`src/rtl/ysyx_25030093_axi_arbiter.sv`:
```
// Two-master (IFU read-only, LSU read/write) to one-slave AXI4 arbiter.
// One transaction in flight; grant held from address phase to final response.
module ysyx_25030093_axi_arbiter #(
  parameter int unsigned AW           = 32,
  parameter int unsigned DW           = 32,
  parameter bit          LSU_PRIORITY = 1'b1
) (
  input  logic            clock,
  input  logic            reset,
  // IFU read
  input  logic            ifu_arvalid,
  input  logic [AW-1:0]   ifu_araddr,
  input  logic [3:0]      ifu_arid,
  input  logic [7:0]      ifu_arlen,
  input  logic [2:0]      ifu_arsize,
  input  logic [1:0]      ifu_arburst,
  output logic            ifu_arready,
  output logic            ifu_rvalid,
  output logic [DW-1:0]   ifu_rdata,
  output logic [1:0]      ifu_rresp,
  output logic            ifu_rlast,
  output logic [3:0]      ifu_rid,
  input  logic            ifu_rready,
  // LSU read
  input  logic            lsu_arvalid,
  input  logic [AW-1:0]   lsu_araddr,
  input  logic [3:0]      lsu_arid,
  input  logic [7:0]      lsu_arlen,
  input  logic [2:0]      lsu_arsize,
  input  logic [1:0]      lsu_arburst,
  output logic            lsu_arready,
  output logic            lsu_rvalid,
  output logic [DW-1:0]   lsu_rdata,
  output logic [1:0]      lsu_rresp,
  output logic            lsu_rlast,
  output logic [3:0]      lsu_rid,
  input  logic            lsu_rready,
  // LSU write
  input  logic            lsu_awvalid,
  input  logic [AW-1:0]   lsu_awaddr,
  input  logic [3:0]      lsu_awid,
  input  logic [7:0]      lsu_awlen,
  input  logic [2:0]      lsu_awsize,
  input  logic [1:0]      lsu_awburst,
  output logic            lsu_awready,
  input  logic            lsu_wvalid,
  input  logic [DW-1:0]   lsu_wdata,
  input  logic [DW/8-1:0] lsu_wstrb,
  input  logic            lsu_wlast,
  output logic            lsu_wready,
  output logic            lsu_bvalid,
  output logic [1:0]      lsu_bresp,
  output logic [3:0]      lsu_bid,
  input  logic            lsu_bready,
  // Slave-side master port
  output logic            m_arvalid,
  output logic [AW-1:0]   m_araddr,
  output logic [3:0]      m_arid,
  output logic [7:0]      m_arlen,
  output logic [2:0]      m_arsize,
  output logic [1:0]      m_arburst,
  input  logic            m_arready,
  input  logic            m_rvalid,
  input  logic [DW-1:0]   m_rdata,
  input  logic [1:0]      m_rresp,
  input  logic            m_rlast,
  input  logic [3:0]      m_rid,
  output logic            m_rready,
  output logic            m_awvalid,
  output logic [AW-1:0]   m_awaddr,
  output logic [3:0]      m_awid,
  output logic [7:0]      m_awlen,
  output logic [2:0]      m_awsize,
  output logic [1:0]      m_awburst,
  input  logic            m_awready,
  output logic            m_wvalid,
  output logic [DW-1:0]   m_wdata,
  output logic [DW/8-1:0] m_wstrb,
  output logic            m_wlast,
  input  logic            m_wready,
  input  logic            m_bvalid,
  input  logic [1:0]      m_bresp,
  input  logic [3:0]      m_bid,
  output logic            m_bready
);

  typedef enum logic [1:0] {IDLE, RD_IFU, RD_LSU, WR_LSU} state_e;

  state_e state_q, state_d;
  logic   ar_done_q, ar_done_d;
  logic   aw_done_q, aw_done_d;
  logic   lsu_last_q, lsu_last_d;

  always_ff @(posedge clock or negedge reset) begin
    if (!reset) begin
      state_q    <= IDLE;
      ar_done_q  <= 1'b0;
      aw_done_q  <= 1'b0;
      lsu_last_q <= 1'b0;
    end else begin
      state_q    <= state_d;
      ar_done_q  <= ar_done_d;
      aw_done_q  <= aw_done_d;
      lsu_last_q <= lsu_last_d;
    end
  end

  always_comb begin
    state_d     = state_q;
    lsu_last_d  = lsu_last_q;
    ifu_arready = 1'b0;
    ifu_rvalid  = 1'b0;
    ifu_rdata   = '0;
    ifu_rresp   = '0;
    ifu_rlast   = 1'b0;
    ifu_rid     = '0;
    lsu_arready = 1'b0;
    lsu_rvalid  = 1'b0;
    lsu_rdata   = '0;
    lsu_rresp   = '0;
    lsu_rlast   = 1'b0;
    lsu_rid     = '0;
    lsu_awready = 1'b0;
    lsu_wready  = 1'b0;
    lsu_bvalid  = 1'b0;
    lsu_bresp   = '0;
    lsu_bid     = '0;
    m_arvalid   = 1'b0;
    m_araddr    = '0;
    m_arid      = '0;
    m_arlen     = '0;
    m_arsize    = '0;
    m_arburst   = '0;
    m_rready    = 1'b0;
    m_awvalid   = 1'b0;
    m_awaddr    = '0;
    m_awid      = '0;
    m_awlen     = '0;
    m_awsize    = '0;
    m_awburst   = '0;
    m_wvalid    = 1'b0;
    m_wdata     = '0;
    m_wstrb     = '0;
    m_wlast     = 1'b0;
    m_bready    = 1'b0;

    case (state_q)
      IDLE: begin
        // Round-robin only breaks a simultaneous read tie; writes always go first.
        if (lsu_awvalid || lsu_wvalid)        state_d = WR_LSU;
        else if (lsu_arvalid && ifu_arvalid)  state_d = (LSU_PRIORITY || !lsu_last_q) ? RD_LSU : RD_IFU;
        else if (lsu_arvalid)                 state_d = RD_LSU;
        else if (ifu_arvalid)                 state_d = RD_IFU;
        if (state_d != IDLE) lsu_last_d = (state_d != RD_IFU);
      end
      RD_IFU: begin
        m_arvalid   = ifu_arvalid & ~ar_done_q;
        m_araddr    = ifu_araddr;
        m_arid      = ifu_arid;
        m_arlen     = ifu_arlen;
        m_arsize    = ifu_arsize;
        m_arburst   = ifu_arburst;
        ifu_arready = m_arready & ~ar_done_q;
        ifu_rvalid  = m_rvalid;
        ifu_rdata   = m_rdata;
        ifu_rresp   = m_rresp;
        ifu_rlast   = m_rlast;
        ifu_rid     = m_rid;
        m_rready    = ifu_rready;
        if (m_rvalid && m_rready && m_rlast) state_d = IDLE;
      end
      RD_LSU: begin
        m_arvalid   = lsu_arvalid & ~ar_done_q;
        m_araddr    = lsu_araddr;
        m_arid      = lsu_arid;
        m_arlen     = lsu_arlen;
        m_arsize    = lsu_arsize;
        m_arburst   = lsu_arburst;
        lsu_arready = m_arready & ~ar_done_q;
        lsu_rvalid  = m_rvalid;
        lsu_rdata   = m_rdata;
        lsu_rresp   = m_rresp;
        lsu_rlast   = m_rlast;
        lsu_rid     = m_rid;
        m_rready    = lsu_rready;
        if (m_rvalid && m_rready && m_rlast) state_d = IDLE;
      end
      WR_LSU: begin
        m_awvalid   = lsu_awvalid & ~aw_done_q;
        m_awaddr    = lsu_awaddr;
        m_awid      = lsu_awid;
        m_awlen     = lsu_awlen;
        m_awsize    = lsu_awsize;
        m_awburst   = lsu_awburst;
        lsu_awready = m_awready & ~aw_done_q;
        m_wvalid    = lsu_wvalid;
        m_wdata     = lsu_wdata;
        m_wstrb     = lsu_wstrb;
        m_wlast     = lsu_wlast;
        lsu_wready  = m_wready;
        lsu_bvalid  = m_bvalid;
        lsu_bresp   = m_bresp;
        lsu_bid     = m_bid;
        m_bready    = lsu_bready;
        if (m_bvalid && m_bready) state_d = IDLE;
      end
      default: state_d = IDLE;
    endcase

    // Address-accepted flags live for one grant and clear on release.
    ar_done_d = (state_d == IDLE) ? 1'b0 : (ar_done_q | (m_arvalid & m_arready));
    aw_done_d = (state_d == IDLE) ? 1'b0 : (aw_done_q | (m_awvalid & m_awready));
  end

endmodule

```
`config.mk`:
```
export PLATFORM = ihp-sg13g2
export DESIGN_NAME = ysyx_25030093_axi_arbiter
export DESIGN_NICKNAME = d
export VERILOG_FILES = /design/src/rtl/ysyx_25030093_axi_arbiter.sv
export SDC_FILE = /design/constraint.sdc
export NUM_CORES = 1
export LEC_CHECK = 0
export ABC_AREA = 1
export ABC_CLOCK_PERIOD_IN_PS = 1360
export BUFFER_PORTS_ARGS = -buffer_cell sg13g2_buf_4
export CAP_MARGIN = 5
export CORE_AREA = 22 22 139 142
export DETAILED_ROUTE_END_ITERATION = 8
export DIE_AREA = 0 0 161 164
export PLACE_DENSITY_LB_ADDON = 0.25
export SYNTH_ARGS = -nofsm -noshare
export SYNTH_HDL_FRONTEND = slang
export SYNTH_SLANG_ARGS = --single-unit
```
`constraint.sdc`:
```
create_clock -name clock -period 1.36 [get_ports clock]
set_clock_uncertainty 0.1 [all_clocks]
set_input_delay 0.068 -clock clock [delete_from_list [all_inputs] [get_ports clock]]
set_output_delay 0.068 -clock clock [all_outputs]
set_load 0.02 [all_outputs]
```
==> metrics, run 1 <==
reg2reg setup slack=0.33 ns; Reg2Reg Depth=9; maximum capacitance violations=0; Total GRT Usage=0.152; Simple-Gate Fraction of Synth Area=0.567; number of remaining DRC errors=0; clock sinks=4; CTS Buffer Depth=2; register area share after synthesis=0.0533; Critical Path Source=state_q[0]$_DFF_PN0_; pin count of the biggest net entering global routing=9; hpwl dp=29100 µm; fmax=0.766 GHz; post-synthesis compound-gate area fraction=0.131; Rel. slew slack=0.930; chip height=164 µm; Initial Util=0.269; Max Slew Vio Count=0; first-pass GRT wire length=41100 µm; NumNets Final=1184; endpoint class of the critical path=output port; reg2reg start=state_q[1]$_DFF_PN0_; Worst Setup Start Kind=flop; Synth-to-Final Area Change=190%; initial antenna violation count=0; Die Area=0.0264 mm²; post-synthesis mux area share=0; final wirelength=30600 µm; area occupied by multi-input gates=0.00257 mm²; outcome=complete, no violations; tap cells=0; Cell Rows=31; CTS H-tree lvls=1; Synth area leader=nor2b_1; clock slew at reported path FFs=0.03 ns; global placement routability congestion=0.741; peak supply drop=13500 µV; die width=161 µm; CP Cell Sequence=inv_1, nor2_2, buf_4, buf_2, nand2_1, o21ai_1, buf_4; Crit Path Class=reg -> out; 1st-iter DRT viols=229; synthesized instance count=446; min cycle time layout=1.31 ns; Power Total=6.86 mW; core box area=0.0137 mm²; Crit path top cell by count=buf_4; TritonCTS clock tree=built; #FFs+latches synth=4; count of final setup violators=0; number of global-route vias before repair=4302; CP arrival=1.14 ns; Synth top area share=0.244; ratio of cells with drive above 1 in the final layout=0.538; CTS Buf Count=3; DR vias/cell=4.69; Mapped Area=0.00368 mm²; synthesized area per cell=8.25 µm²; largest cells by area after synthesis=nor2b_1 (24%), nor2_1 (17%), inv_1 (15%), o21ai_1 (13%), nand2_1 (11%); XOR/XNOR Fraction of Synth Area=0; Netlist cell types=16; CP required=1.19 ns; Antenna Cells=0; Pre-Repair DR Iteration Count=4; worst skew pair latency=0.15 ns; hold_sp=m_arready; crit path capture=m_araddr[18]; Yosys Warn Count=1; Slowest-stage cell, CP=dfrbpq_2; crit-path max FO=8; Buffers on Ports=473; final-layout fill cell count=634; worst slew pin tran=0.176 ns; min-delay worst type=in -> reg; RSZ-0062 raised after global routing=true; Root Driver=buf_4; CP max stage delay=0.22 ns; Ports=474; total negative setup slack=0 ns; final cycle utilization of the critical path=0.960; Final Hold Fails=0; DR vias=4406; FF-to-FF End=ar_done_q$_DFF_PN0_; sequential cell area=200 µm²; max-fanout violation count=0; Wirelength per Cell=32.6 µm; Power Density=643 mW/mm²; Synthesized Nets=689; post-route antenna net violation count=0; total congestion overflow=0; leakage power=330 nW; Util after Layout=0.781; largest family of logic cells by synthesized area=simple AND/OR/NAND/NOR gates
==> routing by layer <==
metal,global-route usage,wire [µm],share of wire,vias up
Metal1,-,-,-,2266
Metal2,0.351,14300,0.47,2021
Metal3,0.264,15500,0.51,119
Metal4,0.00371,871,0.028,0
Metal5,0,0,0,-
==> power breakdown <==
group / internal, mW / switching, mW
logic: 2.95 / 3.51
clock network: 0.0800 / 0.0311
registers: 0.240 / 0.0432
total: 3.27 / 3.59
==> sequential cells by signal (all words and copies together), names as in the netlist <==
register / flops
state_q: 2
aw_done_q: 1
ar_done_q: 1
==> synthesized netlist by cell type <==
cell type	instances
o21ai_1	51
nor2_2	4
a21oi_1	2
nor2b_1	99
inv_1	98
buf_2	9
nor2_1	85
nor3_1	6
nand2_2	3
nand2_1	57
nand3_1	3
inv_2	3
buf_4	14
buf_8	1
dfrbpq_1	4
buf_1	7
==> cell usage in the layout, fill, tap and decap left out, drive strengths merged <==
master	instances
inv	101
dfrbpq	4
nor3	6
dlygate4sd3	1
nand3	3
nor2b	99
a21oi	2
buf	523
nor2	89
o21ai	51
nand2	60
==> kinds of logic (layout without fill, tap and decap cells) <==
family,after synthesis,count (layout)
buf+inv,132,625
simple gates,257,257
compound gates,53,53
flops,4,4
==> per-stage QoR <==
stage          cells  worst slack, ns  area, µm²  hold WS (ns)
2_1_floorplan    446            0.431       3680        0.0650
3_3_place_gp     934            0.213      10600         0.164
3_5_place_dp     934            0.125      10600         0.167
4_1_cts          937           0.0257      10600       0.00146
5_1_grt          939          -0.0218      10700        0.0671
6_report         939           0.0538      10700        0.0621
==> what timing repair did <==
item                                    in CTS  in global routing
resized for setup                            2                  9
endpoints found under the setup margin      10                 47
hold buffers                                 0                  1
endpoints found under the hold margin        0                  2
setup buffers                                0                  1
pin swaps                                    0                  1
==> final cells by class <==
cell class                 count  share of cell area
clock buffer                   3             0.00408
sequential                     4              0.0187
inverter                     101              0.0524
multi-input combinational    310               0.241
timing repair buffer         521               0.684
==> how the worst min path moves through the flow <==
stage | end | depth (start not counted)
5_1_grt | ar_done_q$_DFF_PN0_ | 4
3_3_place_gp | aw_done_q$_DFF_PN0_ | 1
6_report | ar_done_q$_DFF_PN0_ | 4
4_1_cts | state_q[0]$_DFF_PN0_ | 1
2_1_floorplan | ar_done_q$_DFF_PN0_ | 0
3_5_place_dp | aw_done_q$_DFF_PN0_ | 1
==> critical path, delay by kind of cell (launching register included) <==
kind	cells	cell delay, ns
compound gates	1	0.07
buf+inv	4	0.47
flops	1	0.22
simple gates	2	0.22
(Power assumes the default switching activity.)
==> run 2: changes to the inputs <==
==> constraint.sdc (replaced) <==
create_clock -name clock -period 1.36 [get_ports clock]
set_clock_uncertainty 0.1 [all_clocks]
set_input_delay 0.204 -clock clock [delete_from_list [all_inputs] [get_ports clock]]
set_output_delay 0.204 -clock clock [all_outputs]
set_load 0.02 [all_outputs]
==> metrics, run 2 (synthesis gave the netlist of run 1 again) <==
final cycle utilization of the critical path=0.988; biggest regs=state_q: 2 flops, ar_done_q: 1 flops, aw_done_q: 1 flops; CP required=1.06 ns; Die Area=0.0264 mm²; Crit Path Class=reg -> out; post-route cell area=0.0109 mm²; final-layout fill cell count=609; GRT Metal4 Usage=0.00477; hold_ws=0.140 ns; Synth-to-Final Area Change=197%; min cycle time layout=1.34 ns; tap cells=0; Ports=474; Placed Instances=936; chip height=164 µm; TritonCTS clock tree=built; endpoint class of the critical path=output port; first-pass GRT wire length=40500 µm; Metal3 Track Usage GR=0.258; sequential cell area=200 µm²; leakage power=321 nW; final wirelength=30700 µm; Rel. slew slack=0.936; initial antenna violation count=0; CTS Buffer Depth=2; CTS Buf Count=3; Cell Rows=31; Pre-Repair DR Iteration Count=4; Power Total=7.17 mW; CP max stage delay=0.21 ns; Worst Setup Start Kind=flop; Slowest-stage cell, CP=dfrbpq_2; Most flops, register=state_q; Total GRT Usage=0.149; core box area=0.0137 mm²; min-delay worst type=in -> async; clock sinks=4; number of remaining DRC errors=0; total congestion overflow=0; Initial Util=0.269; post-route antenna net violation count=0; CP Cell Sequence=inv_2, nor2_2, buf_2, buf_8, buf_16, nand2_2, o21ai_1, buf_4; commonest non-fill, non-tap cell in the layout=buf_4; most frequent cells in the layout=buf_4 (484), nor2b_1 (99), inv_1 (97), nor2_1 (83), o21ai_1 (51); critical path buffer and inverter count=5; count of final setup violators=0; fmax=0.744 GHz; area occupied by multi-input gates=0.00263 mm²; Power Density=657 mW/mm²; peak supply drop=10800 µV; DP Area=0.0106 mm²; RSZ-0062 raised after global routing=true; Root Driver=buf_4; max reg flops=2; grt peak-use layer=Metal2; CTS H-tree lvls=1; Wirelength per Cell=32.4 µm; CP arrival=1.04 ns; crit-path max FO=8; 1st-iter DRT viols=279; die width=161 µm; post-cts hold buffer count=0; Buffers on Ports=473; number of global-route vias before repair=4173; DR vias/cell=4.66; global placement routability congestion=0.743; pin count of the biggest net entering global routing=9; final std cells w/o fill=946; Metal2 Use GR=0.344; clock slew at reported path FFs=0.03 ns; DR vias=4408; delay-heaviest family, CP=buffers and inverters; Final Hold Fails=0; max-fanout violation count=0; Max Slew Vio Count=0; maximum capacitance violations=0; worst skew pair latency=0.16 ns; hpwl dp=28700 µm; ratio of cells with drive above 1 in the final layout=0.569; NumNets Final=1191; Antenna Cells=0; outcome=complete, no violations; worst slew pin tran=0.161 ns
## run 2: cell types whose count changed in the layout (fill, tap and decap cells not counted), moves of 2 or more
| cell | change |
|---|---|
| nor2_1 | -2 |
| nand2_1 | -16 |
| nand2_2 | +16 |
| buf_4 | +4 |
| buf_8 | +4 |
| nor2_2 | +2 |
| buf_1 | -6 |
| buf_2 | +5 |
## run 2: layer usage
layer | up-vias | routed length, µm | share of wire
Metal5 | - | 9 | 0.00029
Metal4 | 2 | 958 | 0.031
Metal3 | 129 | 15400 | 0.50
Metal2 | 1999 | 14300 | 0.47
Metal1 | 2278 | - | -
## run 2: metrics by stage
stage / utilization / worst slack, ns / TNS, ns
after floorplan: - / 0.295 / 0
after detailed placement: 0.776 / 0.0381 / 0
after global routing: 0.799 / -0.0528 / -1.22
final: 0.799 / 0.0162 / 0
after CTS: 0.783 / -0.000796 / -0.000825
after global placement: 0.776 / 0.121 / 0
## run 2: cell type report
class                   count  area share
multi-input cells         310       0.241
repair buffers            528       0.685
flip-flops and latches      4      0.0183
clock buffers               3     0.00399
inverters                 101      0.0513
## run 2: worst register-to-register path, stage by stage, from the launching register on
cell and delay, ns:
dfrbpq_2 0.21, inv_2 0.05, nor2_2 0.09, inv_4 0.05
buf_1 0.13, nand2_1 0.06, nand2_1 0.07, nor2b_1 0.06
nor2b_1 0.05, nor2_1 0.06
## run 2: report_power, final
part           switching [mW]  internal (mW)
sequential             0.0357          0.240
clock                  0.0332         0.0800
combinational            3.59           3.20
total                    3.66           3.52
## run 2: final timing paths
path	end	cells past startpoint	slack [ns]	startpoint
setup / recovery	m_arlen[1]	8	0.02	state_q[0]$_DFF_PN0_
hold / removal	state_q[1]$_DFF_PN0_	1	0.14	reset
setup reg to reg	ar_done_q$_DFF_PN0_	9	0.31	state_q[1]$_DFF_PN0_
hold reg to reg	aw_done_q$_DFF_PN0_	2	0.23	aw_done_q$_DFF_PN0_
max in group asynchronous	ar_done_q$_DFF_PN0_	1	1.00	reset
min in group clock	ar_done_q$_DFF_PN0_	4	0.22	m_arready
## run 2: timing repair
item | CTS | global route
resized for setup | 15 | 41
setup endpoints to repair | 96 | 101
cloned | 0 | 0
setup buffers | 3 | 4
pin swaps | 2 | 9
==> run 3: changes to the inputs <==
--- a/config.mk
+++ b/config.mk
@@ -7,11 +7,13 @@
 export LEC_CHECK = 0
 export ABC_AREA = 1
 export ABC_CLOCK_PERIOD_IN_PS = 1360
-export BUFFER_PORTS_ARGS = -buffer_cell sg13g2_buf_4
+export BUFFER_PORTS_ARGS = -buffer_cell sg13g2_buf_2
 export CAP_MARGIN = 5
-export CORE_AREA = 22 22 139 142
+export CELL_PAD_IN_SITES_DETAIL_PLACEMENT = 0
+export CELL_PAD_IN_SITES_GLOBAL_PLACEMENT = 1
+export CORE_MARGIN = 22
+export CORE_UTILIZATION = 16
 export DETAILED_ROUTE_END_ITERATION = 8
-export DIE_AREA = 0 0 161 164
 export PLACE_DENSITY_LB_ADDON = 0.25
 export SYNTH_ARGS = -nofsm -noshare
 export SYNTH_HDL_FRONTEND = slang
==> metrics, run 3 (synthesis gave the netlist of run 1 again) <==
outcome=complete, no violations; most frequent cells in the layout=buf_2 (493), nor2b_1 (99), inv_1 (98), nor2_1 (85), nand2_1 (57); tap cells=0; Wirelength per Cell=28.2 µm; RSZ-0062 raised after global routing=true; worst slew pin tran=0.150 ns; Synth-to-Final Area Change=126%; fmax=0.782 GHz; CTS Buf Count=3; DR vias/cell=4.29; Pre-Repair DR Iteration Count=4; core box area=0.0223 mm²; min cycle time layout=1.28 ns; number of remaining DRC errors=0; die width=196 µm; Util after Layout=0.373; post-cts hold buffer count=0; CP max stage delay=0.20 ns; TritonCTS clock tree=built; global placement routability congestion=0.681; pin count of the biggest net entering global routing=9; CP required=1.06 ns; combinational power share=0.920; maximum capacitance violations=0; worst skew pair latency=0.12 ns; total congestion overflow=0; Sw Share=0.572; DR vias=4070; critical path buffer and inverter count=4; CP arrival=0.97 ns; final cycle utilization of the critical path=0.940; clock sinks=4; endpoint class of the critical path=output port; chip height=196 µm; min-delay worst type=in -> async; Rel. slew slack=0.940; NetSw=3.42 mW; number of global-route vias before repair=3972; Slowest-stage cell, CP=dfrbpq_2; CP Cell Sequence=inv_1, nor2_2, buf_2, buf_4, nand2_1, o21ai_1, buf_2; peak supply drop=11100 µV; DP Area=0.00807 mm²; Max Slew Vio Count=0; Crit path top cell by count=buf_2; post-route cell area=0.00832 mm²; Die Area=0.0383 mm²; Worst Setup Start Kind=flop; Antenna Cells=0; max-fanout violation count=0; Power Density=718 mW/mm²; CTS H-tree lvls=1; total negative setup slack=0 ns; hold_ws=0.189 ns; Final Hold Fails=0; delay-heaviest family, CP=buffers and inverters; Crit Path Class=reg -> out; hpwl dp=24800 µm; Total GRT Usage=0.0867; first-pass GRT wire length=35400 µm; 1st-iter DRT viols=155; Ports=474; Cell Rows=39; count of final setup violators=0; biggest regs=state_q: 2 flops, ar_done_q: 1 flops, aw_done_q: 1 flops; commonest non-fill, non-tap cell in the layout=buf_2; Root Driver=buf_8; Initial Util=0.165; leakage power=921 nW; final wirelength=26700 µm; clock network fraction of total power=0.034; Buffers on Ports=473; ratio of cells with drive above 1 in the final layout=0.552; clock slew at reported path FFs=0.02 ns; CTS Buffer Depth=2; NumNets Final=1194; initial antenna violation count=0; Internal=2.56 mW; Most flops, register=state_q; Reg power frac=0.046; max reg flops=2; post-route antenna net violation count=0; crit-path max FO=8
run 3: cell count changes in the layout (fill, tap and decap cells not counted), moves of 3 or more:
cell and change:
buf_8 +3, nand2_2 -16, buf_4 -475, buf_2 +477, nand2_1 +16
run 3: metal layers:
layer | routed length [µm] | GRT usage | vias to the layer above
Metal5 | 0 | 0 | -
Metal4 | 391 | 0.000462 | 0
Metal3 | 13800 | 0.160 | 38
Metal2 | 12600 | 0.189 | 1749
Metal1 | - | - | 2283
run 3: area by class of cell:
type	instances	area, µm²
clock buffer	3	70.8
fill	1586	14000
inverter	101	562
multi-input combinational	310	2570
sequential	4	200
timing repair buffer	531	4910
run 3: repair_timing:
item,CTS,global route
pin swaps,0,2
resized for setup,6,33
setup buffers,0,4
setup endpoints to repair,45,184
run 3: power by group through the flow:
| stage | Sequential (mW) | Clock [mW] | Combinational, mW |
|---|---|---|---|
| after CTS | 0.272 | 0.209 | 5.33 |
| final | 0.275 | 0.203 | 5.49 |
| after global placement | 0.270 | 0 | 5.36 |
| after detailed placement | 0.270 | 0 | 5.29 |
| after floorplan | 0.266 | 0 | 2.91 |
| after global routing | 0.283 | 0.218 | 5.94 |
run 3: path summary, 6_finish.rpt:
check,depth (start not counted),end,slack (ns),from
worst max-delay path,7,m_araddr[23],0.08,state_q[0]$_DFF_PN0_
max in group asynchronous,1,ar_done_q$_DFF_PN0_,0.95,reset
min in group clock,2,aw_done_q$_DFF_PN0_,0.23,aw_done_q$_DFF_PN0_
worst max register to register,9,ar_done_q$_DFF_PN0_,0.34,state_q[1]$_DFF_PN0_
worst min register to register,2,aw_done_q$_DFF_PN0_,0.23,aw_done_q$_DFF_PN0_
worst min-delay path,1,aw_done_q$_DFF_PN0_,0.19,reset
run 3: stage by stage:
stage	power (mW)	instances	setup WS, ns
after floorplan	3.18	446	0.295
after CTS	5.81	945	0.000130
after global routing	6.44	949	-0.0201
after global placement	5.63	942	0.0719
after detailed placement	5.56	942	0.0870
final	5.97	949	0.0817
